==> src/rtl/vga_sync_fifo_fwft_cfg_if.sv <==
// Handshake/data bundle between a producer/consumer and vga_sync_fifo_fwft_cfg.
// master = user side driving requests, slave = the FIFO.
interface vga_sync_fifo_fwft_cfg_if #(
    parameter int unsigned WIDTH  = 32,
    parameter int unsigned AWIDTH = 4
);
    logic              write;
    logic [WIDTH-1:0]  din;
    logic              full;
    logic              afull;
    logic              read;
    logic [WIDTH-1:0]  dout;
    logic              empty;
    logic              aempty;
    logic [AWIDTH:0]   count;
    logic              clr_err;
    logic              overflow;
    logic              underflow;

    modport master (
        output write, din, read, clr_err,
        input  full, afull, dout, empty, aempty, count, overflow, underflow
    );

    modport slave (
        input  write, din, read, clr_err,
        output full, afull, dout, empty, aempty, count, overflow, underflow
    );
endinterface

==> src/rtl/vga_sync_fifo_fwft_cfg.sv <==
// Single-clock FIFO with selectable FWFT / standard read port, occupancy count,
// programmable almost-full/almost-empty and sticky overflow/underflow flags.
module vga_sync_fifo_fwft_cfg #(
    parameter int unsigned WIDTH        = 32,
    parameter int unsigned DEPTH        = 16,
    parameter int unsigned AWIDTH       = $clog2(DEPTH),
    parameter int unsigned AFULL_THRES  = 1,
    parameter int unsigned AEMPTY_THRES = 1,
    parameter int unsigned FWFT         = 1
) (
    input  logic clk,
    input  logic rst_n,
    vga_sync_fifo_fwft_cfg_if.slave bus
);

    localparam int unsigned CW = AWIDTH + 1;

    typedef enum logic {
        ST_IDLE   = 1'b0,
        ST_LOADED = 1'b1
    } pre_state_e;

    logic [WIDTH-1:0]  mem_q [DEPTH];
    logic [AWIDTH-1:0] wr_ptr_q, wr_ptr_d;
    logic [AWIDTH-1:0] rd_ptr_q, rd_ptr_d;
    logic [CW-1:0]     count_q, count_d;
    pre_state_e        state_q, state_d;
    logic [WIDTH-1:0]  dout_q, dout_d;
    logic              empty_q, empty_d;
    logic              full_q, full_d;
    logic              afull_q, afull_d;
    logic              aempty_q, aempty_d;
    logic              overflow_q, overflow_d;
    logic              underflow_q, underflow_d;

    logic              wr_acc_c;
    logic              rd_acc_c;
    logic              pop_c;
    logic [CW-1:0]     stor_cnt_c;

    // Next-state: acceptance, preload/pop decision, count and flag decode.
    always_comb begin
        wr_acc_c    = bus.write & ~full_q;
        rd_acc_c    = bus.read & ~empty_q;
        stor_cnt_c  = count_q - ((state_q == ST_LOADED) ? CW'(1) : CW'(0));
        pop_c       = 1'b0;
        state_d     = state_q;
        dout_d      = dout_q;
        wr_ptr_d    = wr_ptr_q;
        rd_ptr_d    = rd_ptr_q;
        count_d     = count_q;

        // Output-word pop: storage only, never bypassing a same-cycle write.
        if (FWFT != 0) begin
            case (state_q)
                ST_IDLE: begin
                    if (stor_cnt_c != CW'(0)) begin
                        pop_c   = 1'b1;
                        state_d = ST_LOADED;
                    end
                end
                ST_LOADED: begin
                    if (rd_acc_c) begin
                        if (stor_cnt_c != CW'(0)) begin
                            pop_c = 1'b1;
                        end else begin
                            state_d = ST_IDLE;
                        end
                    end
                end
                default: state_d = ST_IDLE;
            endcase
        end else begin
            pop_c = rd_acc_c;
        end

        if (pop_c) begin
            dout_d   = mem_q[rd_ptr_q];
            rd_ptr_d = rd_ptr_q + AWIDTH'(1);
        end
        if (wr_acc_c) begin
            wr_ptr_d = wr_ptr_q + AWIDTH'(1);
        end

        case ({wr_acc_c, rd_acc_c})
            2'b10:   count_d = count_q + CW'(1);
            2'b01:   count_d = count_q - CW'(1);
            default: count_d = count_q;
        endcase

        full_d   = (count_d == CW'(DEPTH));
        afull_d  = (count_d >= CW'(DEPTH - AFULL_THRES));
        aempty_d = (count_d <= CW'(AEMPTY_THRES));
        empty_d  = (FWFT != 0) ? (state_d != ST_LOADED) : (count_d == CW'(0));

        // Error event beats a same-cycle clear.
        overflow_d  = (bus.write & full_q)  | (overflow_q  & ~bus.clr_err);
        underflow_d = (bus.read  & empty_q) | (underflow_q & ~bus.clr_err);
    end

    always_ff @(posedge clk or negedge rst_n) begin
        if (!rst_n) begin
            wr_ptr_q    <= '0;
            rd_ptr_q    <= '0;
            count_q     <= '0;
            state_q     <= ST_IDLE;
            dout_q      <= '0;
            empty_q     <= 1'b1;
            full_q      <= 1'b0;
            afull_q     <= 1'b0;
            aempty_q    <= 1'b1;
            overflow_q  <= 1'b0;
            underflow_q <= 1'b0;
        end else begin
            wr_ptr_q    <= wr_ptr_d;
            rd_ptr_q    <= rd_ptr_d;
            count_q     <= count_d;
            state_q     <= state_d;
            dout_q      <= dout_d;
            empty_q     <= empty_d;
            full_q      <= full_d;
            afull_q     <= afull_d;
            aempty_q    <= aempty_d;
            overflow_q  <= overflow_d;
            underflow_q <= underflow_d;
        end
    end

    // Storage array carries no reset; reset pointers make stale words unreachable.
    always_ff @(posedge clk) begin
        if (wr_acc_c) begin
            mem_q[wr_ptr_q] <= bus.din;
        end
    end

    assign bus.dout      = dout_q;
    assign bus.empty     = empty_q;
    assign bus.full      = full_q;
    assign bus.afull     = afull_q;
    assign bus.aempty    = aempty_q;
    assign bus.count     = count_q;
    assign bus.overflow  = overflow_q;
    assign bus.underflow = underflow_q;

endmodule

==> src/flat_wrapper.sv <==
// flat-port wrapper written by rule: the top's interface ports become plain ports
module vga_sync_fifo_fwft_cfg_flat 
#(
    parameter int unsigned WIDTH        = 32,
    parameter int unsigned DEPTH        = 16,
    parameter int unsigned AWIDTH       = $clog2(DEPTH),
    parameter int unsigned AFULL_THRES  = 1,
    parameter int unsigned AEMPTY_THRES = 1,
    parameter int unsigned FWFT         = 1
)
  (clk, rst_n, bus_write, bus_din, bus_read, bus_clr_err, bus_full, bus_afull, bus_dout, bus_empty, bus_aempty, bus_count, bus_overflow, bus_underflow);
  vga_sync_fifo_fwft_cfg_if #(.WIDTH(WIDTH), .AWIDTH(AWIDTH)) bus_i ();
  input  logic clk;
  input  logic rst_n;
  input wire logic [$bits(bus_i.write)-1:0] bus_write;
  input wire logic [$bits(bus_i.din)-1:0] bus_din;
  input wire logic [$bits(bus_i.read)-1:0] bus_read;
  input wire logic [$bits(bus_i.clr_err)-1:0] bus_clr_err;
  output wire logic [$bits(bus_i.full)-1:0] bus_full;
  output wire logic [$bits(bus_i.afull)-1:0] bus_afull;
  output wire logic [$bits(bus_i.dout)-1:0] bus_dout;
  output wire logic [$bits(bus_i.empty)-1:0] bus_empty;
  output wire logic [$bits(bus_i.aempty)-1:0] bus_aempty;
  output wire logic [$bits(bus_i.count)-1:0] bus_count;
  output wire logic [$bits(bus_i.overflow)-1:0] bus_overflow;
  output wire logic [$bits(bus_i.underflow)-1:0] bus_underflow;
  assign bus_i.write = bus_write;
  assign bus_i.din = bus_din;
  assign bus_i.read = bus_read;
  assign bus_i.clr_err = bus_clr_err;
  assign bus_full = bus_i.full;
  assign bus_afull = bus_i.afull;
  assign bus_dout = bus_i.dout;
  assign bus_empty = bus_i.empty;
  assign bus_aempty = bus_i.aempty;
  assign bus_count = bus_i.count;
  assign bus_overflow = bus_i.overflow;
  assign bus_underflow = bus_i.underflow;
  vga_sync_fifo_fwft_cfg #(.WIDTH(WIDTH), .DEPTH(DEPTH), .AWIDTH(AWIDTH), .AFULL_THRES(AFULL_THRES), .AEMPTY_THRES(AEMPTY_THRES), .FWFT(FWFT)) u_core (.clk(clk), .rst_n(rst_n), .bus(bus_i));
endmodule
==> config.mk <==
export PLATFORM = asap7
export DESIGN_NAME = vga_sync_fifo_fwft_cfg_flat
export DESIGN_NICKNAME = d
export VERILOG_FILES = /design/src/rtl/vga_sync_fifo_fwft_cfg_if.sv /design/src/rtl/vga_sync_fifo_fwft_cfg.sv /design/src/flat_wrapper.sv
export SDC_FILE = /design/constraint.sdc
export NUM_CORES = 1
export LEC_CHECK = 0
export BUFFER_PORTS_ARGS = -buffer_cell BUFx2_ASAP7_75t_R
export CORE_MARGIN = 2
export CORE_UTILIZATION = 50
export CORNER = BC
export DETAILED_ROUTE_END_ITERATION = 10
export HOLD_SLACK_MARGIN = 12.0
export PLACE_DENSITY = 0.68
export SLEW_MARGIN = 15
export SYNTH_ARGS = -nofsm -noshare
export SYNTH_HDL_FRONTEND = slang
export SYNTH_SLANG_ARGS = --single-unit
==> constraint.sdc <==
# times in ps, capacitances in fF
create_clock -name clk -period 630 [get_ports clk]
set_input_delay 63 -clock clk [delete_from_list [all_inputs] [get_ports clk]]
set_output_delay 63 -clock clk [all_outputs]
set_load 2 [all_outputs]
==> results of run 1 <==
-- state kept, by name, indices dropped and copies added (netlist names) --
register,cells
u_core.mem_q,512
u_core.bus.dout,32
u_core.bus.count,5
u_core.rd_ptr_q,4
u_core.wr_ptr_q,4
u_core.bus.aempty,1
u_core.bus.afull,1
u_core.bus.empty,1
u_core.bus.full,1
u_core.bus.overflow,1
u_core.bus.underflow,1
u_core.state_q,1
-- synth_stat cells, drive strengths merged, types with 32 or more instances --
| library cell | instances |
|---|---|
| NAND2 | 71 |
| OR4 | 40 |
| AO21 | 708 |
| OA211 | 39 |
| INV | 117 |
| AND2 | 259 |
| AO22 | 66 |
| AOI21 | 33 |
| BUF | 249 |
| NOR2 | 490 |
| NAND3 | 32 |
| DFFHQN | 512 |
| DFFASRHQN | 52 |
| AOI211 | 32 |
-- cell families (layout without fill, tap and decap cells) --
group                    count (synthesis)  after routing
flip-flops                             564            564
XOR/XNOR                                11             11
other                                    1             52
AND/OR/NAND/NOR                        946            946
buffers and inverters                  366            308
adder cells (fa/ha/maj)                  1              1
AO/OA/AOI/OAI                          909            909
-- final timing paths --
kind / endpoint / cells after the start / slack (ps) / from
max: u_core.bus.dout[15] / 7 / 241 / u_core.rd_ptr_q[0]
min: u_core.bus.count[1] / 1 / 14 / rst_n
max reg2reg: u_core.bus.dout[15] / 7 / 241 / u_core.rd_ptr_q[0]
min reg2reg: u_core.mem_q[1][18] / 2 / 45 / u_core.mem_q[1][18]
max in group asynchronous: u_core.bus.aempty / 1 / 529 / rst_n
min in group clk: u_core.bus.overflow / 3 / 16 / bus_write
-- metrics by stage --
stage / std cells / total power, W / worst slack (ps) / instance area [µm²] / hold WS (ps)
2_1_floorplan: 2849 / 0.006195 / 380.6 / 372.5 / 37.21
3_3_place_gp: 2955 / 0.006520 / 277.9 / 369.2 / 44.35
3_5_place_dp: 2955 / 0.006557 / 280.6 / 369.2 / 44.11
4_1_cts: 3039 / 0.007584 / 273.4 / 384.6 / 12.36
5_1_grt: 3042 / 0.007808 / 253.5 / 385.5 / 12.73
6_report: 3042 / 0.007582 / 240.9 / 385.5 / 14.48
-- final cells by class --
cell class | instances | area (µm²) | share of cell area (%)
Tap cell | 251 | 7.319 | 1.898
Timing Repair Buffer | 137 | 11.39 | 2.954
Sequential cell | 564 | 169.0 | 43.84
Inverter | 117 | 5.234 | 1.358
Clock buffer | 43 | 11.91 | 3.090
Clock inverter | 11 | 1.312 | 0.3404
Multi-Input combinational cell | 1867 | 177.1 | 45.93
Tie cell | 52 | 2.274 | 0.5900
-- per-layer routing --
metal	track usage [%]	vias to the layer above
M1	-	9202
M2	22.91	13210
M3	20.37	1194
M4	2.296	114
M5	1.138	0
M6	0	0
M7	0	-
-- power by group --
| part | switching (W) | internal (W) |
|---|---|---|
| clock | 0.000494 | 0.000552 |
| sequential | 0.000510 | 0.00267 |
| combinational | 0.00152 | 0.00183 |
| total | 0.00253 | 0.00505 |
==> summary.txt, run 1 <==
Outcome
  – Status: completed

Global route
  – First-pass GRT wire length: 12130 µm
  – Largest net degree at the start of global routing: approximately 150
  – Vias in the first global route: 21520
  – GRT overflow: 0
  – Total track usage: between 9 and 10%

Critical path
  – CP max-delay cell: DFFASRHQNx1
  – CP max stage delay: 90 ps
  – Buf/Inv on CP: 2
  – Crit-path cells: BUFx6f, BUFx16f, AND2x2, AO21x1, AO22x1, OR4x1, NAND3x1
  – WS Path Type: flip-flop to flip-flop
  – Family with the most delay on the worst path: flip-flops
  – Crit path DAT: between 400 and 500 ps
  – CP Max Fanout: 80
  – CP startpoint kind: flip-flop
  – Critical path required time: 690 ps
  – Critical Path End Type: flip-flop

Clocking
  – Post-CTS setup repair buffer count: 0
  – Resized Gates After CTS: 0
  – Post-CTS Hold Fix Bufs: 30
  – Max Root-Sink Buffers: 3
  – CTS tree: done
  – H-tree depth: 1
  – Worst-Skew Late Latency: about 79 ps
  – Clock Tree Root: BUFx8
  – Clock Sinks: about 560
  – CTS Buf Count: 29
  – CTS clock-pin slew for the worst setup and hold paths: roughly 15 ps

Cells and area
  – P&R area growth vs syn: 4.106%
  – # nets final: approximately 2800
  – Most common cell after layout, fill and taps aside: AO21x1
  – Fraction of final layout cells sized beyond drive strength 1: 18.67%
  – Diode count: 0
  – Fill cells: about 3600
  – Final Core Density: a little over half
  – Most frequent cells in the layout: AO21x1 (707), DFFHQNx1 (512), NOR2x1 (490)

Worst hold path
  – Min-delay worst type: primary input to asynchronous set/reset pin

Synth
  – Xor and xnor area share after synthesis: less than 1%
  – Post-synth cell types: 35
  – Avg Cell Area, Syn: between 0.1 and 0.15 µm²
  – Largest family of logic cells by synthesized area: compound AO/OA/AOI/OAI gates
  – Seq/Total Area, Yosys: 45.64%
  – Simple logic cell fraction of the synthesized area: 23.22%
  – Seq cells post-synth: approximately 560
  – Share of the synthesized area in compound gates (AO/OA/AOI/OAI): between 20% and 30%
  – Area of the mapped netlist: ~370 µm²
  – Post-synth top area cell: DFFHQNx1
  – Async set-reset flop share out of synthesis: 9.220%
  – Post-synth top flop: DFFHQNx1
  – Gate count after technology mapping: 2798
  – Yosys warns: 1
  – Adder-Cell Fraction of Synth Area: 0.05512%
  – Area fraction of the dominant cell type after synthesis: 40.32%
  – Top cells by area, synth: DFFHQNx1 (40%), AO21x1 (17%), NOR2x1 (12%)

Route
  – DR pass1 iterations: 6
  – DRT Wirelength: between 8000 and 9000 µm
  – M4 wire length: approximately 790 µm
  – M3 WL: slightly below 4000 µm
  – Vias post-DR: 23720
  – Routed length per instance: around 2.7 µm
  – Routed Antenna Nets: 0
  – Max layer used: M5
  – First DRT Iteration DRCs: around 430
  – Average vias per placed instance: a little under 8
  – Drt drc: 0
  – M2 WL: 3193 µm

Power and ir drop
  – P per Cell Area: between 15000 and 20000 mW/mm²
  – VDD IR max: 6905 µV
  – Pleak: roughly 220 nW

Die
  – Die height: ~31 µm
  – Rows: 100
  – Chip Width: 31.21 µm
  – Top Ports: 80
  – Die ar.: ~970 µm²
  – Core ar.: 733.4 µm²
  – Starting density of the core: 50.49%

Place
  – GPL Wtd Cong: between 0.5 and 0.6
  – IO Port Bufs: 79
  – HPWL Detailed: ~4500 µm

STA
  – Clk_skew: 10.80 ps
  – Setup TNS Final: 0 ps
  – Hold Vio Cnt, Final: 0
  – Worst slew pin tran: ~260 ps
  – Fmax: 2570 MHz
  – Rel. slew slack: 18.54%
  – RSZ-0062 raised after global routing: no
  – Slew Limit Fails: 0
  – Final setup fails: 0
  – Tcrit/Tclk final: just over 60%
  – Min Tclk post-route: just under 400 ps

Job
  – Max-Cap Viols: 0
No activity file was read; power rests on OpenSTA's default activity.
==> run 2: changes to the inputs <==
- clock period: 630 -> 360 ps (I/O delays scaled with it)
==> summary.txt, run 2 (same netlist as run 1, synthesis figures left out) <==
Outcome
  – Status: completed

Route
  – Routed Antenna Nets: 0
  – Drt drc: 0
  – First DRT Iteration DRCs: approximately 580
  – M2 WL: 3318 µm
  – M4 wire length: between 800 and 900 µm
  – DRT Wirelength: roughly 8400 µm
  – Vias post-DR: roughly 25000
  – Average vias per placed instance: between 7 and 8
  – M3 WL: between 4000 and 5000 µm
  – DR pass1 iterations: 4
  – Routed length per instance: 2.644 µm

STA
  – Fmax: approximately 3300 MHz
  – Rel. slew slack: about half
  – Slew Limit Fails: 0
  – Crit path setup slack, layout: 58.94 ps
  – Tcrit/Tclk final: a little over four fifths
  – Clk_skew: approximately 8.5 ps
  – Final setup fails: 0
  – Worst slew pin tran: roughly 160 ps
  – RSZ-0062 raised after global routing: no
  – Hold Vio Cnt, Final: 0
  – Min Tclk post-route: approximately 300 ps
  – Setup TNS Final: 0 ps

Die
  – Die ar.: approximately 970 µm²
  – Die height: approximately 31 µm
  – Rows: 100
  – Chip Width: between 30 and 40 µm
  – Top Ports: 80
  – Core ar.: 733.4 µm²
  – Starting density of the core: 50.49%

Clocking
  – CTS tree: done
  – CTS Buf Count: 29
  – Clock Tree Root: BUFx8
  – Post-CTS setup repair buffer count: 0
  – Worst-Skew Late Latency: roughly 76 ps
  – H-tree depth: 1
  – Clock Sinks: around 560
  – Max Root-Sink Buffers: 3
  – CTS clock-pin slew for the worst setup and hold paths: roughly 21 ps

Place
  – IO Port Bufs: 79
  – HPWL Detailed: ~5100 µm
  – GPL Wtd Cong: 0.5618
  – Dpl ws: approximately 74 ps

Cells and area
  – Max reg flops: between 500 and 600
  – P&R area growth vs syn: 6.626%
  – Fraction of final layout cells sized beyond drive strength 1: between 20% and 30%
  – Diode count: 0
  – # nets final: around 2900
  – Most frequent cells in the layout: AO21x1 (707), DFFHQNx1 (512), NOR2x1 (490)
  – Biggest register: u_core.mem_q
  – Most common cell after layout, fill and taps aside: AO21x1

Critical path
  – Crit-path cells: BUFx3, INVx1, AND2x2, AO22x1, OR4x1, NAND3x1
  – CP startpoint kind: flip-flop
  – Critical path required time: about 420 ps
  – Crit path DAT: between 300 and 400 ps
  – CP max stage delay: slightly below 90 ps
  – CP Max Fanout: 39
  – CP max-delay cell: DFFASRHQNx1
  – Critical Path End Type: flip-flop
  – WS Path Type: flip-flop to flip-flop

Global route
  – Total track usage: around 10%
  – Largest net degree at the start of global routing: just over 70
  – GRT overflow: 0
  – First-pass GRT wire length: ~13000 µm
  – Vias in the first global route: 21930

Power and ir drop
  – Final Power: between 0.01 and 0.015 W
  – VDD IR max: approximately 9400 µV
  – P per Cell Area: between 30000 and 40000 mW/mm²
  – Pleak: roughly 230 nW

Job
  – Max-Cap Viols: 0

Worst hold path
  – Min-delay worst type: primary input to flip-flop
[run 2: cell count changes in the layout (fill, tap and decap cells not counted), moves of 2 or more]
cell     before  now
BUFx4f        2    6
BUFx16f      29   26
BUFx6f        5   26
BUFx3        20   37
BUFx2       112  200
BUFx8         5    3
INVx5         4    1
[run 2: final cells by class]
type	instances	area, µm²
fillers	3631	338.5
multi-input cells	1867	177.1
flip-flops and latches	564	169.0
repair buffers	257	21.17
clock buffers	49	12.48
well taps	251	7.319
inverters	117	5.234
tie cells	52	2.274
clock inverters	4	0.2916
[run 2: where the power goes]
group          leakage, nW  internal, W  switching, W
Clock                 12.4     0.000974      0.000829
Sequential            84.4      0.00468      0.000892
Combinational          133      0.00325       0.00273
Total                  230      0.00890       0.00445
[run 2: per-stage QoR]
step / area (µm²) / hold WS, ps / utilization (%) / instances
after detailed placement: 373.7 / 44.79 / 50.96 / 2993
after floorplan: 372.5 / 10.21 / - / 2849
final: 394.9 / 13.37 / 53.84 / 3161
after global placement: 373.7 / 44.38 / 50.96 / 2993
after global routing: 394.9 / 12.97 / 53.84 / 3161
after CTS: 394.9 / 12.24 / 53.84 / 3161
[run 2: path summary, 6_finish.rpt]
path / endpoint / from / slack [ps] / cells past startpoint
max: u_core.bus.dout[30] / u_core.rd_ptr_q[1] / 59 / 6
min: u_core.mem_q[0][28] / bus_din[28] / 13 / 4
max reg2reg: u_core.bus.dout[30] / u_core.rd_ptr_q[1] / 59 / 6
min reg2reg: u_core.mem_q[1][18] / u_core.mem_q[1][18] / 45 / 2
max in group asynchronous: u_core.bus.empty / rst_n / 277 / 5
min in group asynchronous: u_core.bus.dout[17] / rst_n / 22 / 6
[run 2: repair_timing]
action / 4_1_cts / 5_1_grt
endpoints found under the hold margin: 552 / 0
resized for setup: 0 / 0
endpoints found under the setup margin: 0 / 0
hold buffers: 115 / 0
[run 2: critical path, delay by kind of cell, from the launching register on]
family                 cells  cell delay (ps)
and+or+nand+nor            3              100
AOI/OAI and AO/OA          1               37
DFF                        1               87
buffers and inverters      2               44
[run 2: layer usage]
layer  track usage, %  share of wire (%)
M7                  0                  0
M6                  0                  0
M5              1.276                1.7
M4              1.690                 10
M3              20.79                 49
M2              24.88                 40
==> run 3: changes to the inputs <==
- clock period: 360 -> 290 ps (I/O delays scaled with it)
==> summary.txt, run 3 (same netlist as run 1, synthesis figures left out) <==
Route
  – Routed Antenna Nets: 0
  – Vias post-DR: around 25000
  – First DRT Iteration DRCs: between 500 and 600
  – Drt drc: 0
  – DR pass1 iterations: 5
  – DRT Wirelength: approximately 8500 µm
  – Average vias per placed instance: roughly 7.8
  – Routed length per instance: between 2 and 3 µm

Power and ir drop
  – P per Cell Area: ~41000 mW/mm²
  – Final Power: 0.01659 W
  – VDD IR max: 12400 µV
  – Pleak: roughly 230 nW

Worst hold path
  – Min-delay worst type: primary input to flip-flop
  – Hold Startpoint: bus_din[15]

STA
  – Setup TNS Final: 0 ps
  – Tcrit/Tclk final: 93.27%
  – Crit path setup slack, layout: between 15 and 20 ps
  – Hold Vio Cnt, Final: 0
  – Worst slew pin tran: between 150 and 200 ps
  – RSZ-0062 raised after global routing: no
  – Rel. slew slack: roughly 50%
  – Final setup fails: 0
  – Min Tclk post-route: around 270 ps
  – Slew Limit Fails: 0
  – Clk_skew: roughly 9.3 ps
  – Fmax: around 3700 MHz

Clocking
  – CTS clock-pin slew for the worst setup and hold paths: around 17 ps
  – Worst-Skew Late Latency: 78 ps
  – Clock Tree Root: BUFx8
  – CTS Buf Count: 29
  – H-tree depth: 1
  – Max Root-Sink Buffers: 3
  – CTS tree: done
  – Post-CTS setup repair buffer count: 0
  – Clock Sinks: ~560

Critical path
  – Crit path DAT: 332 ps
  – WS Path Type: flip-flop to flip-flop
  – RR Startpoint: u_core.rd_ptr_q[0]
  – CP startpoint kind: flip-flop
  – CP Max Fanout: between 80 and 90
  – Crit path from: u_core.rd_ptr_q[0]
  – Critical Path End Type: flip-flop
  – Critical path required time: 352 ps

Outcome
  – Status: completed

Die
  – Die height: around 31 µm
  – Top Ports: 80
  – Rows: 100
  – Starting density of the core: ~50%
  – Chip Width: 31.21 µm
  – Core ar.: about 730 µm²
  – Die ar.: 974.3 µm²

Global route
  – Vias in the first global route: ~22000
  – First-pass GRT wire length: 12800 µm
  – Largest net degree at the start of global routing: 89
  – Total track usage: between 10 and 15%
  – GRT overflow: 0

Place
  – HPWL Detailed: approximately 5300 µm
  – Area post-placement: roughly 380 µm²
  – IO Port Bufs: 79
  – GPL Wtd Cong: ~0.58
  – Dpl ws: 41.70 ps

Cells and area
  – Max reg flops: approximately 510
  – P&R area growth vs syn: 8.083%
  – Biggest register: u_core.mem_q
  – Most common cell after layout, fill and taps aside: AO21x1
  – Design area: around 400 µm²
  – Diode count: 0
  – Fill cells: about 3700
  – # nets final: approximately 3000
  – Most frequent cells in the layout: AO21x1 (707), DFFHQNx1 (512), NOR2x1 (490)
  – Fraction of final layout cells sized beyond drive strength 1: a little under a quarter

Job
  – Max-Cap Viols: 0
-- run 3: cell types whose count changed in the layout (fill, tap and decap cells not counted), sizes merged --
| cell | delta |
|---|---|
| INV | +10 |
| CKINVDC | +1 |
| BUF | +58 |
-- run 3: metrics by stage --
step	std cells	util [%]	hold slack, ps
after global routing	3230	54.58	13.82
after global placement	3028	51.45	44.37
after CTS	3230	54.58	12.83
final	3230	54.58	17.19
after floorplan	2849	-	3.208
after detailed placement	3028	51.45	44.30
-- run 3: where the power goes --
part	leakage (nW)	total, W	switching, W	internal [W]
clock	11.5	0.00214	0.00107	0.00107
sequential	84.4	0.00690	0.00110	0.00580
combinational	138	0.00755	0.00343	0.00412
total	234	0.0166	0.00560	0.0110
-- run 3: cell type report --
type                       instances  area (µm²)  share of cell area (%)
tie                               52       2.274                  0.5683
tap                              251       7.319                   1.829
clock buffer                      38       10.61                   2.652
multi-input combinational       1867       177.1                   44.24
inverter                         117       5.234                   1.308
sequential                       564       169.0                   42.23
clock inverter                    15       1.487                  0.3716
timing repair buffer             326       27.24                   6.805
-- run 3: critical path: stages, from the launching register on --
cell	delay [ps]
DFFASRHQNx1	63
BUFx6f	31
OR2x2	33
OA211x2	27
AO21x1	16
OR4x1	30
NAND3x1	10
-- run 3: per-layer routing --
| layer | share of wire [%] | global-route usage, % | vias to the layer above | wire length (µm) |
|---|---|---|---|---|
| M1 | - | - | 9579 | - |
| M2 | 40 | 25.29 | 14190 | 3370 |
| M3 | 49 | 21.17 | 1362 | 4181 |
| M4 | 9.9 | 1.832 | 118 | 847 |
| M5 | 1.4 | 1.134 | 0 | 120 |
| M6 | 0 | 0 | 0 | 0 |
| M7 | 0 | 0 | - | 0 |
-- run 3: worst paths after layout --
kind / endpoint / slack [ps] / depth (start not counted)
max: u_core.bus.dout[21] / 20 / 6
min: u_core.mem_q[14][15] / 17 / 5
min in group asynchronous: u_core.bus.dout[13] / 22 / 6
max reg2reg: u_core.bus.dout[21] / 20 / 6
min reg2reg: u_core.mem_q[1][6] / 45 / 2
max in group asynchronous: u_core.bus.count[3] / 215 / 7
-- run 3: timing repair --
action                                  4_1_cts  5_1_grt
endpoints found under the hold margin       546        0
hold buffers                                149        0
endpoints found under the setup margin        0        0
resized for setup                             0        0
